==> src/rtl/fanout_seq_pkg.sv <==
// Shared types, default sizes and group slicing helper for the fanout group sequencer.
package fanout_seq_pkg;

    // Default geometry: 4 buffer branches of 5 outputs, 4-bit stagger gap
    localparam int NUM_GROUPS_DEF  = 4;
    localparam int GROUP_WIDTH_DEF = 5;
    localparam int GAP_W_DEF       = 4;

    // Sequencer state: IDLE holds all groups at the settled level, RUN walks the groups
    typedef enum logic {
        IDLE = 1'b0,
        RUN  = 1'b1
    } state_t;

    // Lowest out_bus bit index occupied by group idx
    function automatic int group_lsb(input int idx, input int width);
        return idx * width;
    endfunction

endpackage

==> src/rtl/fanout_gap_timer.sv <==
// Load/decrement counter used to space consecutive group updates.
// The count parks at zero rather than wrapping; the sequencer reloads it
// every time a group is switched.
module fanout_gap_timer #(
    parameter int GAP_W = 4
) (
    input  logic             clk,
    input  logic             rst,
    input  logic             load,
    input  logic [GAP_W-1:0] load_val,
    input  logic             dec,
    output logic             zero
);

    logic [GAP_W-1:0] cnt;

    // Load has priority over decrement; decrement stops at zero
    always_ff @(posedge clk or posedge rst) begin
        if (rst) begin
            cnt <= '0;
        end else if (load) begin
            cnt <= load_val;
        end else if (dec && (cnt != '0)) begin
            cnt <= cnt - 1'b1;
        end
    end

    assign zero = (cnt == '0);

endmodule

==> src/rtl/fanout_group_sequencer.sv <==
// Sequenced driver for a buffered high-fanout net: one input level is
// distributed to NUM_GROUPS output groups, switched one group at a time with
// a programmable idle gap between groups to limit simultaneous switching.
module fanout_group_sequencer
    import fanout_seq_pkg::*;
#(
    parameter int NUM_GROUPS  = NUM_GROUPS_DEF,
    parameter int GROUP_WIDTH = GROUP_WIDTH_DEF,
    parameter int GAP_W       = GAP_W_DEF
) (
    input  logic                              clk,
    input  logic                              rst,
    input  logic                              in_level,
    input  logic [GAP_W-1:0]                  gap_cfg,
    output logic [NUM_GROUPS*GROUP_WIDTH-1:0] out_bus,
    output logic                              busy,
    output logic                              done
);

    localparam int IDX_W = (NUM_GROUPS > 1) ? $clog2(NUM_GROUPS) : 1;
    localparam logic [IDX_W-1:0] LAST_IDX = IDX_W'(NUM_GROUPS - 1);
    localparam logic [IDX_W-1:0] FIRST_RUN_IDX = IDX_W'(1);

    state_t           state;
    logic             in_q;
    logic             level;
    logic             target;
    logic [GAP_W-1:0] gap_lat;
    logic [IDX_W-1:0] grp_idx;

    logic             tmr_load;
    logic             tmr_dec;
    logic [GAP_W-1:0] tmr_val;
    logic             gap_zero;

    // Gap counter control: load at sequence start and after each group
    // switch, otherwise count the idle gap down while running
    always_comb begin
        tmr_load = 1'b0;
        tmr_dec  = 1'b0;
        tmr_val  = gap_lat;
        case (state)
            IDLE: begin
                if (in_q != level) begin
                    tmr_load = 1'b1;
                    tmr_val  = gap_cfg;
                end
            end
            RUN: begin
                if (gap_zero) begin
                    tmr_load = 1'b1;
                    tmr_val  = gap_lat;
                end else begin
                    tmr_dec = 1'b1;
                end
            end
            default: begin
                tmr_load = 1'b0;
            end
        endcase
    end

    fanout_gap_timer #(
        .GAP_W(GAP_W)
    ) u_gap_timer (
        .clk     (clk),
        .rst     (rst),
        .load    (tmr_load),
        .load_val(tmr_val),
        .dec     (tmr_dec),
        .zero    (gap_zero)
    );

    // Sequencer FSM with registered group outputs and status flags
    always_ff @(posedge clk or posedge rst) begin
        if (rst) begin
            state   <= IDLE;
            in_q    <= 1'b0;
            level   <= 1'b0;
            target  <= 1'b0;
            gap_lat <= '0;
            grp_idx <= '0;
            out_bus <= '0;
            busy    <= 1'b0;
            done    <= 1'b0;
        end else begin
            in_q <= in_level;
            done <= 1'b0;
            case (state)
                IDLE: begin
                    if (in_q != level) begin
                        target  <= in_q;
                        gap_lat <= gap_cfg;
                        out_bus[group_lsb(0, GROUP_WIDTH) +: GROUP_WIDTH] <= {GROUP_WIDTH{in_q}};
                        if (NUM_GROUPS == 1) begin
                            // Single group: the whole sequence is this one edge
                            level <= in_q;
                            done  <= 1'b1;
                        end else begin
                            grp_idx <= FIRST_RUN_IDX;
                            state   <= RUN;
                            busy    <= 1'b1;
                        end
                    end
                end
                RUN: begin
                    if (gap_zero) begin
                        for (int g = 0; g < NUM_GROUPS; g++) begin
                            if (grp_idx == IDX_W'(g)) begin
                                out_bus[group_lsb(g, GROUP_WIDTH) +: GROUP_WIDTH] <= {GROUP_WIDTH{target}};
                            end
                        end
                        if (grp_idx == LAST_IDX) begin
                            state   <= IDLE;
                            level   <= target;
                            busy    <= 1'b0;
                            done    <= 1'b1;
                            grp_idx <= '0;
                        end else begin
                            grp_idx <= grp_idx + 1'b1;
                        end
                    end
                end
                default: begin
                    state <= IDLE;
                    busy  <= 1'b0;
                end
            endcase
        end
    end

endmodule

==> config.mk <==
export PLATFORM = asap7
export DESIGN_NAME = fanout_group_sequencer
export DESIGN_NICKNAME = d
export VERILOG_FILES = /design/src/rtl/fanout_seq_pkg.sv /design/src/rtl/fanout_gap_timer.sv /design/src/rtl/fanout_group_sequencer.sv
export SDC_FILE = /design/constraint.sdc
export NUM_CORES = 1
export LEC_CHECK = 0
export BUFFER_PORTS_ARGS = -buffer_cell BUFx2_ASAP7_75t_R
export CAP_MARGIN = 10
export CORE_UTILIZATION = 59
export CORNER = BC
export CTS_BUF_LIST = BUFx2_ASAP7_75t_R
export DETAILED_ROUTE_END_ITERATION = 10
export GPL_TIMING_DRIVEN = 1
export PLACE_DENSITY_LB_ADDON = 0.08
export REMOVE_ABC_BUFFERS = 1
export SYNTH_ARGS = -nofsm -noshare
export SYNTH_HDL_FRONTEND = slang
export SYNTH_SLANG_ARGS = --single-unit
export TNS_END_PERCENT = 5
==> constraint.sdc <==
# times in ps, capacitances in fF
create_clock -name clk -period 520 [get_ports clk]
set_input_delay 104 -clock clk [delete_from_list [all_inputs] [get_ports clk]]
set_output_delay 104 -clock clk [all_outputs]
set_load 0.5 [all_outputs]
After elaboration in Yosys (flattened, before gate mapping)
Cells that the tools add are included.
{ "classes": {"n_addsub": 2, "eq_ne": 8, "muxes": 27, "bitwise_logic": 1, "n_reduce_logical": 12} }
{ "op_table": {"columns": ["operator", "n"], "rows": [
  ["2-to-1 mux 5 bit", 3],
  ["AND reduction 3 bit", 5],
  ["2-to-1 mux 1 bit", 12],
  ["2-to-1 mux 4 bit", 3],
  ["one-hot mux 5 bit (2 select lines)", 1],
  ["one-hot mux 4 bit (2 select lines)", 1],
  ["2-to-1 mux 2 bit", 3],
  ["!= test 2 x 1 -> 1 bit (second input constant)", 3],
  ["one-hot mux 1 bit (2 select lines)", 3],
  ["equality test 2 bit (second input constant)", 2],
  ["logical NOT 4 bit", 1],
  ["one-hot mux 2 bit (2 select lines)", 1],
  ["AND reduction 2 bit", 2],
  ["nonzero test 4 bit", 1],
  ["subtractor 4 x 1 -> 4 bit (second input constant)", 1],
  ["adder 2 x 1 -> 2 bit (second input constant)", 1],
  ["equality test 2 x 1 -> 1 bit (second input constant)", 1],
  ["logical NOT 2 bit", 1],
  ["!= test 2 bit (second input constant)", 1],
  ["nonzero test 2 bit", 1],
  ["logical AND 1 bit", 1],
  ["!= test 1 bit", 1],
  ["NOT 1 bit", 1]
]} }
{ "totals": {"regBits": 24, "out_inout_bits": 22, "word_cells": 63} }

Logic depth before layout (Yosys ltp)
Gate-level depths: netlist of run 1.
{ "logic_depth": {"depth_word": 6, "mapped_depth": 5, "mapped_depth_nobuf": 4} }

By module
Synthesis of run 1 repeated with hierarchy kept, for this count alone.
{ "unflattened": {"cells_unflattened": 112, "area_unflattened_um2": 15.280} }
{ "by_module_without_submodules": {"columns": ["mod", "n_inst", "cells_each", "area_per_inst_um2", "seq_area_each_um2"], "rows": [
  ["fanout_group_sequencer", 1, 85, 11.489, 5.686],
  ["fanout_gap_timer", 1, 27, 3.791, 1.516]
]} }

Least setup slack after synthesis of run 1
OpenSTA, ideal clock, no wires.
{ "synth_timing": {"path_type": "reg2out", "startpoint": "register, netlist name out_bus[15]", "endpoint": "output out_bus[15]", "arrival_ps": 78.1, "required_ps": 416.0, "path_slack_ps": 337.9, "path_stages_with_launch": 3, "path_buffers": 1, "cell_sequence": "DFFASRHQNx1 > INVx1 > BUFx2"} }
{ "synth_rtl": {"columns": ["element", "line", "text"], "rows": [
  ["end, declared", "fanout_group_sequencer.sv:15", "output logic [NUM_GROUPS*GROUP_WIDTH-1:0] out_bus,"]
]} }
No word-level cell between the ends.

Worst setup path in the final report of run 1
{ "layout_timing": {"startpoint": "register, netlist name out_bus[15]", "endpoint": "output out_bus[19]"} }
No word-level cell between the ends.

==> results of run 1 <==
[per-layer routing]
metal,GRT usage,vias up
M1,-,396
M2,0.141,561
M3,0.143,61
M4,0.0234,18
M5,0.0230,0
M6,0,0
M7,0,-
[stage by stage]
step | cells | hold slack (ps) | worst slack, ps
2_1_floorplan | 111 | 37.2 | 330
3_3_place_gp | 175 | 38.4 | 323
3_5_place_dp | 175 | 39.0 | 320
4_1_cts | 179 | 39.5 | 294
5_1_grt | 179 | 41.2 | 288
6_report | 179 | 39.1 | 294
[logic make-up (layout without fill, tap and decap cells)]
kind of cell	after synthesis	after routing	synth area share
buffers and inverters	37	49	0.151
AOI/OAI and AO/OA	29	29	0.200
and+or+nand+nor	25	25	0.157
DFF	19	19	0.468
xor gates and xnor gates	2	2	0.0209
other	1	19	0.00284
[registers in the layout, summed over array words and instances (netlist names)]
name and cells:
u_gap_timer.cnt 4, grp_idx 2, busy 1, target 1, state 1, in_q 1, gap_lat 4, out_bus 4
done 1
[worst register-to-register path, stage delays in order (launching register included)]
cell and delay (ps):
DFFASRHQNx1 83, INVx3 22, AND5x1 38, AND3x1 30
OA21x2 20
[report_power, final]
group          leakage (nW)  internal (mW)  total [mW]  switching (mW)
combinational          5.77         0.0903       0.162          0.0721
sequential             2.29         0.0939       0.122          0.0278
clock                 0.174         0.0103      0.0267          0.0164
total                  8.24          0.195       0.311           0.116
[cell type report]
class                           count  area (µm²)
Tap cell                           36        1.05
Timing Repair Buffer               28        2.04
Inverter                           17       0.773
Multi-Input combinational cell     56        5.82
Sequential cell                    19        7.20
Tie cell                           19       0.831
Clock buffer                        4       0.292
Fill cell                         139        6.66
[cells in the final DEF (no fill, tap or decap), types with 4 or more instances in the layout]
cell type,count
TIEHIx1,19
DFFASRHQNx1,19
OR4x1,4
BUFx2,32
NOR2x1,6
AOI21x1,4
AO21x1,9
INVx1,16
NAND2x1,5
OA21x2,11
[path summary, 6_finish.rpt]
| check | endpoint | slack [ps] | startpoint |
|---|---|---|---|
| max | out_bus[19] | 294 | out_bus[15] |
| min reg2reg | busy | 39 | busy |
| min in group asynchronous | in_q | 93 | rst |
| max reg2reg | out_bus[15] | 318 | state |
| min | busy | 39 | busy |
| max in group asynchronous | u_gap_timer.cnt[2] | 409 | rst |
==> run summary, run 1 <==
Uppermost layer routed - M5
Post-synth ARST share - 1.00
DR WL M4 - 21 µm
IO Count - 29
Top cells by area, synth - DFFASRHQNx1, BUFx2, OA21x2, AO21x1, INVx1
Hold path depth - 1
Setup TNS - 0 ps
Diodes inserted - 0
Synth top area share - 0.468
Vias - 1,036
Gr ovfl total - 0
Commonest cells post-synth - DFFASRHQNx1, BUFx2, INVx1
Die ar. - 50.5 µm²
Post-layout net count - 151
Cell count along the critical path - 2
Number of hold buffers added after cts - 0
Initial core utilization - 0.624
Setup violators final - 0
Synthesized cell area - 15.4 µm²
CP max-delay cell - DFFASRHQNx1
Placed instance area - 17.7 µm²
Worst-path clk slew - 23 ps
CP cell instances - INVx1 -> BUFx2
I/O Buffers - 28
Drt first pass iters - 2
Share of cells above drive strength 1 - 0.371
Syn_area_per_cell - 0.136 µm²
Total global routing track utilization - 0.0679
Clock sink count - 19
Core Area - 24.7 µm²
Crit path max fanout - 7
Family with the most delay on the worst path - flip-flops
Final Hold Viols - 0
Max VDD drop - 6720 µV
M3 wire len - 132 µm
Reg2reg path depth - 4
CP Launch Type - flip-flop
H-Tree Depth - 1
Post-route DRC - 0
Arr. time, crit path - 122 ps
Yosys warns - 1
Seq/Total Area, Yosys - 0.468
Count of different cell masters after synthesis - 27
Crit end category - primary output
Mapped Cells - 113
Worst Max-Slew Pin Slew - 110 ps
Final Util - 0.730
Worst EP required - 416 ps
Die height - 7.11 µm
Post-CTS resize count - 0
Die W - 7.11 µm
Final Critical Period - 226 ps
CTS tree - done
Ys flop type - DFFASRHQNx1
Area Overhead vs Synth - 17.1%
Largest net degree at the start of global routing - 20
Fmax - 4420 MHz
Pwr dens - 17,300 mW/mm²
Cell area after layout - 18.0 µm²
Synthesized flop and latch total - 19
Hold crit path type - flip-flop to flip-flop
Part of the cycle the worst path needs - 0.435
CP peak stage delay - 47 ps
Outcome - complete, no violations
Vias in the first global route - 969
Clock Latency Late Sink - 33 ps
Deepest clock path buffer count - 2
Number of vias per cell - 5.79
RSZ-0062 raised after global routing - no
Starting DRT DRC Count - 36
Placer Congestion - 0.477
Drt wl/cell - 1.44 µm
Critical path type - flip-flop to primary output
Row count - 18
Worst relative slew slack - 0.658
First-pass GRT wire length - 435 µm
Post-route ant nets - 0
Max Cap Viol - 0
Leak - 8.24 nW
Total Power - 0.311 mW
Crit path buf inv count - 2
Drt total wl - 257 µm
Post-CTS setup buffers - 0
Root buffer cell - BUFx2
M2 wire length - 96 µm
Largest area contributor in the netlist - DFFASRHQNx1
HPWL after DPL - 200 µm
Setup Skew - 2.48 ps
Max Transition Viols Final - 0
Num CTS Buffers - 3
Top-count cell post-synth - DFFASRHQNx1
(Power assumes the default switching activity.)
==> inputs of run 2 (changes only) <==
- CORE_UTILIZATION: 59 -> 55
- clock period: 520 -> 209 ps (I/O delays scaled with it)
==> run 2 against run 1 <==
Effect of this change: sequential share of layout area down 0.51 points; final area up 1.3%; power rose to 2.5 times the previous value; largest power group unchanged; worst setup slack worse by 250 ps; clock skew down 0.052 ps; first-iteration DRC count down 67%; highest routed layer unchanged; combinational power rose to 2.6 times the previous value; core utilization down 5.1 points; via count up 2.5%; final cell count up 2.2%; die area up 5.2%; critical endpoint is now u_gap_timer.cnt[2]; clock power up 140%.
==> run summary, run 2 (synthesis results as in run 1) <==
Hold Slack - 5.44 ps (-33.6 ps)
Family with the most delay on the worst path - flip-flops
Register share of total power - 0.374 (-0.018)
M3 wire len - 128 µm (-3.0%)
Post-CTS resize count - 0 (unchanged)
Total Power - 0.780 mW (+150%)
Net Sw Power - 0.290 mW (+150%)
Setup TNS - 0 ps (unchanged)
I/O Buffers - 28 (unchanged)
CP Launch Type - flip-flop
Part of the cycle the worst path needs - 0.813
Drt first pass iters - 2 (unchanged)
Post-layout net count - 153 (+1.3%)
H-Tree Depth - 1 (unchanged)
Clock share of power - 0.084 (-0.002)
Max Cap Viol - 0 (unchanged)
Max Transition Viols Final - 0 (unchanged)
Fillers - 160 (+15%)
CTS tree - done
Clock Latency Late Sink - 33 ps (about the same)
Total global routing track utilization - 0.0648 (-0.00311)
Fmax - 5880 MHz
Setup Skew - 2.42 ps (-0.0521 ps)
Pint - 0.490 mW (+150%)
Clock sink count - 19 (unchanged)
Share of cells above drive strength 1 - 0.379 (+0.00868)
CP max-delay cell - DFFASRHQNx1
Most common cell after layout, fill and taps aside - BUFx2
Row count - 19 (+1)
Final Hold Viols - 0 (unchanged)
Critical path origin - in_q
Number of hold buffers added after cts - 0 (unchanged)
DR WL M4 - 28 µm (+33%)
Worst relative slew slack - 0.646 (-0.0121)
Cells after DPL - 179 (+2.3%)
Drt wl/cell - 1.43 µm (-0.28%)
Area Overhead vs Synth - 18.6%
Post-route DRC - 0 (unchanged)
Deepest clock path buffer count - 2 (unchanged)
Setup violators final - 0 (unchanged)
Root buffer cell - BUFx2
CP cell instances - XOR2x2 -> NAND2x2 -> AND2x2 -> OA222x2
Vias in the first global route - 1,016 (+4.9%)
Starting DRT DRC Count - 12 (-67%)
IO Count - 29 (unchanged)
Die height - 7.29 µm (+2.6%)
Final Critical Period - 170 ps
Critical path type - flip-flop to flip-flop
Pwr dens - 42,800 mW/mm² (+150%)
Switch share - 0.372 (-0.00231)
Final Util - 0.679 (-0.0511)
Max VDD drop - 16,700 µV (+150%)
HPWL after DPL - 214 µm (+6.8%)
Post-CTS setup buffers - 0 (unchanged)
Number of vias per cell - 5.80 (+0.27%)
Largest regs - gap_lat x4, out_bus x4, u_gap_timer.cnt x4
Hold crit path type - input pin to flip-flop
Placer Congestion - 0.494 (+3.6%)
Diodes inserted - 0 (unchanged)
Leak - 8.42 nW (+2.2%)
RSZ-0062 raised after global routing - no
Non-filler cells in the finished layout - 183 (+2.2%)
Arr. time, crit path - 192 ps (+70 ps)
Num CTS Buffers - 3 (unchanged)
Vias - 1,062 (+2.5%)
Worst EP required - 231 ps (-185 ps)
Crit path max fanout - 11 (+4)
Post-route ant nets - 0 (unchanged)
Comb power frac - 0.542 (+0.020)
Crit end category - flip-flop
Uppermost layer routed - M5
Most frequent cells in the layout - BUFx2, DFFASRHQNx1, TIEHIx1
Outcome - complete, no violations
FF-to-FF Start - in_q
Initial core utilization - 0.572 (-0.0511)
Largest net degree at the start of global routing - 20 (unchanged)
Crit path buf inv count - 0 (-2)
Worst Max-Slew Pin Slew - 113 ps (+3.86 ps)
CP peak stage delay - 52 ps (+5 ps)
Gr ovfl total - 0 (unchanged)
Drt total wl - 262 µm (+1.9%)
Worst-path clk slew - 22 ps (about the same)
Core Area - 26.9 µm² (+8.9%)
M2 wire length - 89 µm (-7.3%)
Die W - 7.29 µm (+2.6%)
First-pass GRT wire length - 429 µm (-1.4%)
Die ar. - 53.1 µm² (+5.2%)
Hold Path Origin - in_level
[run 2: cell types whose count changed in the layout (fill, tap and decap cells not counted)]
cell / change
BUFx3: +2
[run 2: cell type report]
cell class | count | area (µm²) | area share
multi-input cells | 56 | 5.82 | 0.319
inverters | 17 | 0.773 | 0.0424
clock buffers | 4 | 0.292 | 0.0160
tie cells | 19 | 0.831 | 0.0456
well taps | 38 | 1.11 | 0.0608
flip-flops and latches | 19 | 7.20 | 0.395
repair buffers | 30 | 2.22 | 0.122
[run 2: power groups by stage]
stage	Combinational [mW]	Sequential, mW	Clock (mW)
2_1_floorplan	0.293	0.298	0
3_3_place_gp	0.420	0.295	0
3_5_place_dp	0.425	0.296	0
4_1_cts	0.426	0.292	0.0663
5_1_grt	0.444	0.296	0.0700
6_report	0.423	0.292	0.0654
[run 2: routing by layer]
metal  global-route usage  vias to the layer above
M7                      0                        -
M6                      0                        0
M5                 0.0299                        0
M4                 0.0227                       21
M3                  0.136                       81
M2                  0.129                      560
M1                      -                      400
[run 2: worst paths after layout]
path	to	slack (ps)	cells after the start
max in group asynchronous	u_gap_timer.cnt[3]	157	2
worst max-delay path	u_gap_timer.cnt[2]	39	4
worst max register to register	u_gap_timer.cnt[2]	39	4
worst min-delay path	in_q	5	1
worst min register to register	busy	39	1
min in group asynchronous	done	32	2
[run 2: through the flow]
step | worst slack, ps | area [µm²]
final | 39.0 | 18.2
after global routing | 35.1 | 18.2
after CTS | 40.7 | 18.2
after detailed placement | 42.7 | 17.9
after global placement | 44.7 | 17.9
after floorplan | 19.1 | 14.6
==> inputs of run 3 (changes only) <==
- clock period: 209 -> 160 ps (I/O delays scaled with it)
==> run 3 against run 2 <==
Effect of this change: sequential cell count unchanged; non-clock buffer count increased by 19; power increased by 45%; clock-buffer cell count decreased by 1; routed wire length increased by 11%; global-route usage increased by 0.37 points; register-to-register slack got worse by 36 ps; clock power increased by 28%; sequential power increased by 26%; critical path depth unchanged; die area unchanged.
==> run summary, run 3 (synthesis results as in run 1) <==
Fmax - 6350 MHz (+8.0%)
Most frequent CP cell - NAND2x1
Gr ovfl total - 0 (unchanged)
Diodes inserted - 0 (unchanged)
Drt total wl - 291 µm (+11%)
RSZ-0062 raised after global routing - yes
Max Cap Viol - 0 (unchanged)
Arr. time, crit path - 179 ps (-13 ps)
Outcome - complete, no violations
Pwr dens - 55,800 mW/mm² (+31%)
Drt first pass iters - 2 (unchanged)
Family with the most delay on the worst path - simple AND/OR/NAND/NOR gates
Row count - 19 (unchanged)
Starting DRT DRC Count - 19 (+7)
Worst Max-Slew Pin Slew - 110 ps (-3.35 ps)
Post-route DRC - 0 (unchanged)
Post-layout net count - 173 (+13%)
Clock Latency Late Sink - 34 ps (about the same)
Final Critical Period - 157 ps (-12.6 ps)
Worst EP required - 182 ps (-50 ps)
IO Count - 29 (unchanged)
Die W - 7.29 µm (unchanged)
Part of the cycle the worst path needs - 0.984 (+0.171)
Worst relative slew slack - 0.656 (+0.0105)
Hold crit path type - input pin to flip-flop
Drt wl/cell - 1.43 µm (+0.13%)
Total global routing track utilization - 0.0685 (+0.00368)
Die height - 7.29 µm (unchanged)
Final Util - 0.754 (+0.0749)
Placer Congestion - 0.500 (+1.3%)
CP Launch Type - flip-flop
First-pass GRT wire length - 458 µm (+6.8%)
CP peak stage delay - 55 ps (+3 ps)
Vias in the first global route - 1,066 (+4.9%)
Cell area after layout - 20.3 µm² (+11%)
Core Area - 26.9 µm² (unchanged)
Root buffer cell - BUFx2
CP max-delay cell - DFFASRHQNx1
Setup violators final - 0 (unchanged)
Area Overhead vs Synth - 31.7%
Max VDD drop - 25,200 µV (+51%)
Vias - 1,182 (+11%)
I/O Buffers - 28 (unchanged)
Most frequent cells in the layout - BUFx2, DFFASRHQNx1, TIEHIx1
Deepest clock path buffer count - 2 (unchanged)
HPWL after DPL - 224 µm (+4.8%)
CP cell instances - NAND2x1 -> OR5x1 -> NAND2x1 -> OA21x2
Final Hold Viols - 0 (unchanged)
Cells after DPL - 190 (+6.1%)
H-Tree Depth - 1 (unchanged)
Share of cells above drive strength 1 - 0.455 (+0.0752)
Initial core utilization - 0.572 (unchanged)
Critical path type - flip-flop to flip-flop
CTS tree - done
Max Transition Viols Final - 0 (unchanged)
Most common cell after layout, fill and taps aside - BUFx2
Largest regs - gap_lat x4, out_bus x4, u_gap_timer.cnt x4
Worst-path clk slew - 25 ps (+2 ps)
Crit path max fanout - 4 (-7)
Crit path buf inv count - 0 (unchanged)
Crit end category - flip-flop
Placed instance area - 19.0 µm² (+5.7%)
Die ar. - 53.1 µm² (unchanged)
Post-route ant nets - 0 (unchanged)
Num CTS Buffers - 3 (unchanged)
Leak - 10.7 nW (+27%)
Setup Skew - 3.17 ps (+0.751 ps)
Number of vias per cell - 5.82 (+0.33%)
Non-filler cells in the finished layout - 203 (+11%)
Clock sink count - 19 (unchanged)
Largest net degree at the start of global routing - 20 (unchanged)
run 3: changes by cell type in the layout (fill, tap and decap cells not counted):
cell	previous run	this run
INVx2	0	1
AND5x1	1	0
BUFx3	2	18
AND5x2	0	1
BUFx6f	0	2
NAND2x1	5	6
run 3: per-stage QoR:
step	power [mW]	hold WS, ps	TNS [ps]	worst slack [ps]
6_report	1.13	5.74	0	2.59
5_1_grt	1.17	4.66	-0.437	-0.208
4_1_cts	1.09	5.79	0	0.626
3_5_place_dp	1.00	33.6	0	1.73
3_3_place_gp	0.994	33.6	0	3.73
2_1_floorplan	0.773	22.0	-117	-29.9
run 3: layout make-up:
| class | count | area (µm²) |
|---|---|---|
| tie cells | 19 | 0.831 |
| clock inverters | 1 | 0.0583 |
| fillers | 140 | 6.62 |
| well taps | 38 | 1.11 |
| clock buffers | 3 | 0.219 |
| repair buffers | 49 | 3.98 |
| inverters | 17 | 0.773 |
| multi-input cells | 57 | 6.08 |
| flip-flops and latches | 19 | 7.20 |
run 3: timing repair:
action / in CTS / in global routing
hold buffers: 1 / 0
hold endpoints to repair: 1 / 0
setup buffers: 1 / 6
resized for setup: 0 / 1
pin swaps: 0 / 3
gates cloned: 0 / 1
setup endpoints to repair: 1 / 10
run 3: power breakdown:
part / leakage [nW] / switching [mW] / total [mW] / internal [mW]
clock network: 0.163 / 0.0561 / 0.0837 / 0.0276
logic: 8.20 / 0.297 / 0.679 / 0.382
registers: 2.29 / 0.0634 / 0.368 / 0.305
run 3: worst paths after layout:
check	startpoint	endpoint	slack, ps	cells past startpoint
worst max-delay path	u_gap_timer.cnt[2]	out_bus[5]	3	4
worst min-delay path	in_level	in_q	6	2
worst max register to register	u_gap_timer.cnt[2]	out_bus[5]	3	4
worst min register to register	busy	busy	39	1
max in group asynchronous	rst	u_gap_timer.cnt[3]	120	2
min in group asynchronous	rst	busy	19	2
run 3: layer usage:
layer	up-vias	track usage	wire, µm
M1	441	-	-
M2	645	0.141	101
M3	76	0.140	143
M4	20	0.0292	31
M5	0	0.0266	16
M6	0	0	0
M7	-	0	0
